`src/rtl/branch_cmp_pipe.sv`:
```
`default_nettype none
// ============================================================================
//  Module   : branch_cmp_pipe
//  Brief    : Pipelined multi-mode branch-condition unit (EQ/NE/LEZ/GTZ/LTZ/
//             GEZ/LT/LTU) with valid/ready handshake and synchronous flush.
//             Optional statistics counters built when BRANCH_STATS_EN is defined.
//  Revision : 1.0 - initial release
// ============================================================================
module branch_cmp_pipe #(
  parameter int WIDTH  = 32,
  parameter int STAGES = 1,
  parameter int CNT_W  = 16
) (
  input  logic             clk,
  input  logic             reset,
  input  logic             in_valid,
  output logic             in_ready,
  input  logic [2:0]       op,
  input  logic [WIDTH-1:0] rs,
  input  logic [WIDTH-1:0] rt,
  input  logic             flush,
  output logic             out_valid,
  input  logic             out_ready,
  output logic             taken,
  output logic             eq,
  output logic [CNT_W-1:0] total_cnt,
  output logic [CNT_W-1:0] taken_cnt
);

  localparam logic [2:0] OP_EQ  = 3'b000;
  localparam logic [2:0] OP_NE  = 3'b001;
  localparam logic [2:0] OP_LEZ = 3'b010;
  localparam logic [2:0] OP_GTZ = 3'b011;
  localparam logic [2:0] OP_LTZ = 3'b100;
  localparam logic [2:0] OP_GEZ = 3'b101;
  localparam logic [2:0] OP_LT  = 3'b110;
  localparam logic [2:0] OP_LTU = 3'b111;

  localparam int LAST = STAGES - 1;

  // Input-side comparator
  logic cmp_eq;
  logic rs_neg;
  logic rs_zero;
  logic cmp_slt;
  logic cmp_ult;
  logic cond;

  always_comb begin
    cmp_eq  = (rs == rt);
    rs_neg  = rs[WIDTH-1];
    rs_zero = (rs == '0);
    cmp_slt = ($signed(rs) < $signed(rt));
    cmp_ult = (rs < rt);
    cond    = 1'b0;
    case (op)
      OP_EQ:   cond = cmp_eq;
      OP_NE:   cond = !cmp_eq;
      OP_LEZ:  cond = rs_neg || rs_zero;
      OP_GTZ:  cond = !rs_neg && !rs_zero;
      OP_LTZ:  cond = rs_neg;
      OP_GEZ:  cond = !rs_neg;
      OP_LT:   cond = cmp_slt;
      OP_LTU:  cond = cmp_ult;
      default: cond = 1'b0;
    endcase
  end

  // Per-stage state: one valid bit plus the {taken, eq} pair
  logic [STAGES-1:0] valid_q, valid_d;
  logic [STAGES-1:0] taken_q, taken_d;
  logic [STAGES-1:0] eq_q,    eq_d;
  logic [STAGES-1:0] adv;
  logic [STAGES-1:0] load;
  logic [STAGES-1:0] src_taken;
  logic [STAGES-1:0] src_eq;
  logic              stage0_free;
  logic              accept;

  // Walk from the output back to stage 0: a stage advances when whatever
  // sits downstream of it can take a new entry this cycle.
  always_comb begin : p_flow
    logic free;
    logic a;
    adv  = '0;
    free = out_ready;
    for (int k = STAGES - 1; k >= 0; k--) begin
      a      = valid_q[k] && free;
      adv[k] = a;
      free   = !valid_q[k] || a;
    end
    stage0_free = free;
  end

  assign in_ready = !reset && !flush && stage0_free;
  assign accept   = in_valid && in_ready;

  for (genvar k = 0; k < STAGES; k++) begin : g_stage
    if (k == 0) begin : g_head
      assign load[k]      = accept;
      assign src_taken[k] = cond;
      assign src_eq[k]    = cmp_eq;
    end else begin : g_tail
      assign load[k]      = adv[k-1];
      assign src_taken[k] = taken_q[k-1];
      assign src_eq[k]    = eq_q[k-1];
    end
  end

  always_comb begin
    valid_d = valid_q;
    taken_d = taken_q;
    eq_d    = eq_q;
    for (int k = 0; k < STAGES; k++) begin
      if (load[k]) begin
        valid_d[k] = 1'b1;
        taken_d[k] = src_taken[k];
        eq_d[k]    = src_eq[k];
      end else if (adv[k]) begin
        valid_d[k] = 1'b0;
      end
    end
    if (flush) begin
      valid_d = '0;
    end
  end

  always_ff @(posedge clk) begin
    if (reset) begin
      valid_q <= '0;
      taken_q <= '0;
      eq_q    <= '0;
    end else begin
      valid_q <= valid_d;
      taken_q <= taken_d;
      eq_q    <= eq_d;
    end
  end

  // Stored data is masked so idle outputs read as zero
  assign out_valid = valid_q[LAST];
  assign taken     = valid_q[LAST] && taken_q[LAST];
  assign eq        = valid_q[LAST] && eq_q[LAST];

`ifdef BRANCH_STATS_EN
  logic [CNT_W-1:0] total_cnt_q, total_cnt_d;
  logic [CNT_W-1:0] taken_cnt_q, taken_cnt_d;
  logic             out_hs;

  // A result leaving during a flush cycle is discarded, so it is not counted
  always_comb begin
    out_hs      = out_valid && out_ready && !flush;
    total_cnt_d = total_cnt_q;
    taken_cnt_d = taken_cnt_q;
    if (out_hs) begin
      if (total_cnt_q != '1) begin
        total_cnt_d = total_cnt_q + CNT_W'(1);
      end
      if (taken && (taken_cnt_q != '1)) begin
        taken_cnt_d = taken_cnt_q + CNT_W'(1);
      end
    end
  end

  always_ff @(posedge clk) begin
    if (reset) begin
      total_cnt_q <= '0;
      taken_cnt_q <= '0;
    end else begin
      total_cnt_q <= total_cnt_d;
      taken_cnt_q <= taken_cnt_d;
    end
  end

  assign total_cnt = total_cnt_q;
  assign taken_cnt = taken_cnt_q;
`else
  assign total_cnt = '0;
  assign taken_cnt = '0;
`endif

endmodule
`default_nettype wire

```
`config.mk`:
```
export PLATFORM = ihp-sg13g2
export DESIGN_NAME = branch_cmp_pipe
export DESIGN_NICKNAME = d
export VERILOG_FILES = /design/src/rtl/branch_cmp_pipe.sv
export SDC_FILE = /design/constraint.sdc
export NUM_CORES = 1
export LEC_CHECK = 0
export BUFFER_PORTS_ARGS = -buffer_cell sg13g2_buf_2
export CAP_MARGIN = 20
export CORE_MARGIN = 20
export CORE_UTILIZATION = 40
export DETAILED_ROUTE_END_ITERATION = 10
export GPL_TIMING_DRIVEN = 0
export PLACE_DENSITY = 0.73
export SYNTH_ARGS = -nofsm -noshare
export SYNTH_HDL_FRONTEND = slang
export SYNTH_SLANG_ARGS = --single-unit
```
`constraint.sdc`:
```
create_clock -name clk -period 3.1 [get_ports clk]
set_input_delay 0.155 -clock clk [delete_from_list [all_inputs] [get_ports clk]]
set_output_delay 0.155 -clock clk [all_outputs]
set_load 0.02 [all_outputs]
```
==> impl_metrics.toml <==
[clocking]
cts_resized = 0
cts_hold_buf = 0
cts_made_buffers = 3
cts_sinks = 3
cts-root-buf = "buf_4"
cts_buffer_depth = 2
clk_pin_slew_ns = 0.03
htree_levels = 1
cts_setup_buffers = 0
insertion_delay_ns = 0.15
cts_tree = "built"

[finish]
drive_gt1_share_pct = 21.0
syn_to_final_growth_pct = 34.4
final_common_cell = "buf_2"
nets = 473
multi_input_area_mm2 = 0.00231
layout_common_cells = "buf_2 (75), buf_1 (32), tielo (32), nand2b_1 (29), nor2b_1 (26)"
utilization_pct = 57.1
fillCellCount = 417
insertedDiodeCount = 0
seq_area_um2 = 147
final_cells = 400

[detailed_routing]
vias = 2120
ant_nets = 0
wl_metal4_um = 113
wl_metal2_um = 4360
wl_per_cell_um = 20.2
dr_wl_metal3_um = 3590
top_layer = "Metal4"
via_per_inst = 5.30
drc_errors = 0
firstDrtPassIters = 4
drtIter0Drc = 71
drt_wl_total_um = 8070

[sta]
finalHoldViolCount = 0
clock_skew_ns = 0.000176
drv_fanout = 0
fmax_mhz = 650
post-route-period-util_pct = 49.6
rsz0062_at_grt = "no"
worst_pin_slew_ns = 0.277
layout_min_cycle_time_ns = 1.54
final-max-slew-violation-count = 0
final.setup.tns_ns = 0
setup_viol = 0
hold_slack_ns = 0.127
slew_headroom_pct = 88.9

[power_and_ir_drop]
seqPwrFrac_pct = 20.1
leakage_uw = 0.192
powerDensity_mw_per_mm2 = 71.6
p_int_uw = 164
sw_frac_of_total_pct = 39.3
p_clk_share_pct = 18.9
p_comb_share_pct = 61.0
switchingPower_uw = 107
ir_worst_vdd_uv = 477

[logic_synthesis]
ys_seq_elements = 3
synth_top_area_share_pct = 9.34
synth.cell_area_mm2 = 0.00282
ys_seq_area_share_pct = 5.22
synth.area.top_cells = "nand2b_1 (9.3%), a221oi_1 (8.8%), nor2b_1 (8.4%)"
synth_area_per_cell_um2 = 9.78
synth_cells = 288
synth-main-ff-cell = "dfrbpq_1"
synth_top_cell_by_area = "nand2b_1"
synth_cell_type_count = 31
yosysWarnings = 1

[setup_path]
cp_max_fo = 5
r2r_end = "taken_q"
reg2regPathDepth = 5
r2r_start = "out_valid"
crit_path_start_kind = "primary input"
cp-end-kind = "register"
reg2reg_slack_ns = 2.12
critical_path_arrival_ns = 1.55
timing_worst_setup_path_type = "in2reg"
crit_required_ns = 3.12

[place]
dpl.cell_count = 396
io_buffers = 75
dp_hpwl_um = 7260
gp_congestion = 0.565

[worst_hold_path]
holdCritStartpoint = "flush"
min_path_cells = 2
worstHoldPathType = "in2reg"
worstHoldEndpoint = "out_valid"

[floorplanning]
n_tap_cell = 0
die_area_mm2 = 0.0154
die_y_um = 124
dieWidth_um = 124
core_mm2 = 0.00663
rows = 21
io_pins = 108
initial_core_util_pct = 42.5

[job]
drv_cap = 0

[global_route]
grt_max_degree = 7
track_usage_pct = 7.08
grt_pass1_vias = 2233
grt-ovfl-total = 0
grt_first_pass_wirelength_um = 12800
antenna_found_initial = 0

[outcome]
status = "finished clean"
==> flip-flops by register name (all words and copies together) (netlist names) <==
register and cells:
eq_q 1, out_valid 1, taken_q 1
==> worst max-delay path by stage <==
stage,startpoint,endpoint,slack (ns),cells past startpoint
6_report,rs[30],taken_q,1.56,9
5_1_grt,rt[26],taken_q,1.42,9
4_1_cts,rs[30],taken_q,1.56,9
3_5_place_dp,rs[30],taken_q,1.41,9
3_3_place_gp,rs[30],taken_q,1.43,9
2_1_floorplan,rt[30],taken_q,1.76,8
==> power groups by stage <==
stage          Clock (uW)  Sequential (uW)  Combinational [uW]
2_1_floorplan           0             55.0                99.0
3_3_place_gp            0             54.8                 159
3_5_place_dp            0             54.8                 161
4_1_cts              52.1             54.4                 162
5_1_grt              55.3             54.4                 184
6_report             51.4             54.4                 165
==> cells by family (layout without fill, tap and decap cells) <==
kind of cell           after synthesis  count (layout)  synth area share (%)
AND/OR/NAND/NOR                    160             160                  52.9
other                                2              35                 0.515
AO/OA/AOI/OAI                       55              55                  21.3
buffers and inverters               53             132                  12.3
XOR/XNOR                            15              15                  7.73
flip-flops                           3               3                  5.22
==> final cells by class <==
type	count	share of cell area [%]
plain buffers	32	6.14
flip-flops and latches	3	3.88
inverters	21	3.02
repair buffers	75	18.0
clock inverters	1	0.144
multi-input cells	230	61.0
clock buffers	3	1.15
tie cells	35	6.71
==> metal layers <==
layer / GRT usage [%] / up-vias
Metal4: 0 / 0
Metal2: 17.3 / 918
Metal1: - / 1169
Metal3: 11.7 / 33
Metal5: 0 / -
==> synthesized netlist by cell type, types with 5 or more instances <==
| cell type | instances |
|---|---|
| nand4_1 | 10 |
| nor3_1 | 12 |
| nand2_1 | 23 |
| a21oi_1 | 19 |
| o21ai_1 | 15 |
| a221oi_1 | 17 |
| nor4_1 | 10 |
| and2_1 | 6 |
| inv_1 | 21 |
| nand2b_1 | 29 |
| xnor2_1 | 5 |
| xor2_1 | 10 |
| buf_1 | 32 |
| nor2b_1 | 26 |
| nor2_1 | 19 |
| nand3b_1 | 5 |
| nand3_1 | 7 |
==> through the flow <==
step,instance area (um^2),setup slack (ns),power [uW]
4_1_cts,3780,1.56,268
3_3_place_gp,3740,1.43,214
3_5_place_dp,3740,1.41,216
6_report,3780,1.56,271
5_1_grt,3780,1.42,294
2_1_floorplan,3060,1.76,154
==> critical path, stage by stage <==
cell and delay, ns:
buf_2 0.08, nor2b_1 0.09, nor4_2 0.17, nand4_1 0.29, nor3_2 0.17, nand4_1 0.21
o21ai_1 0.16, xnor2_1 0.09, a221oi_1 0.13
No activity file was read; power rests on OpenSTA's default activity.
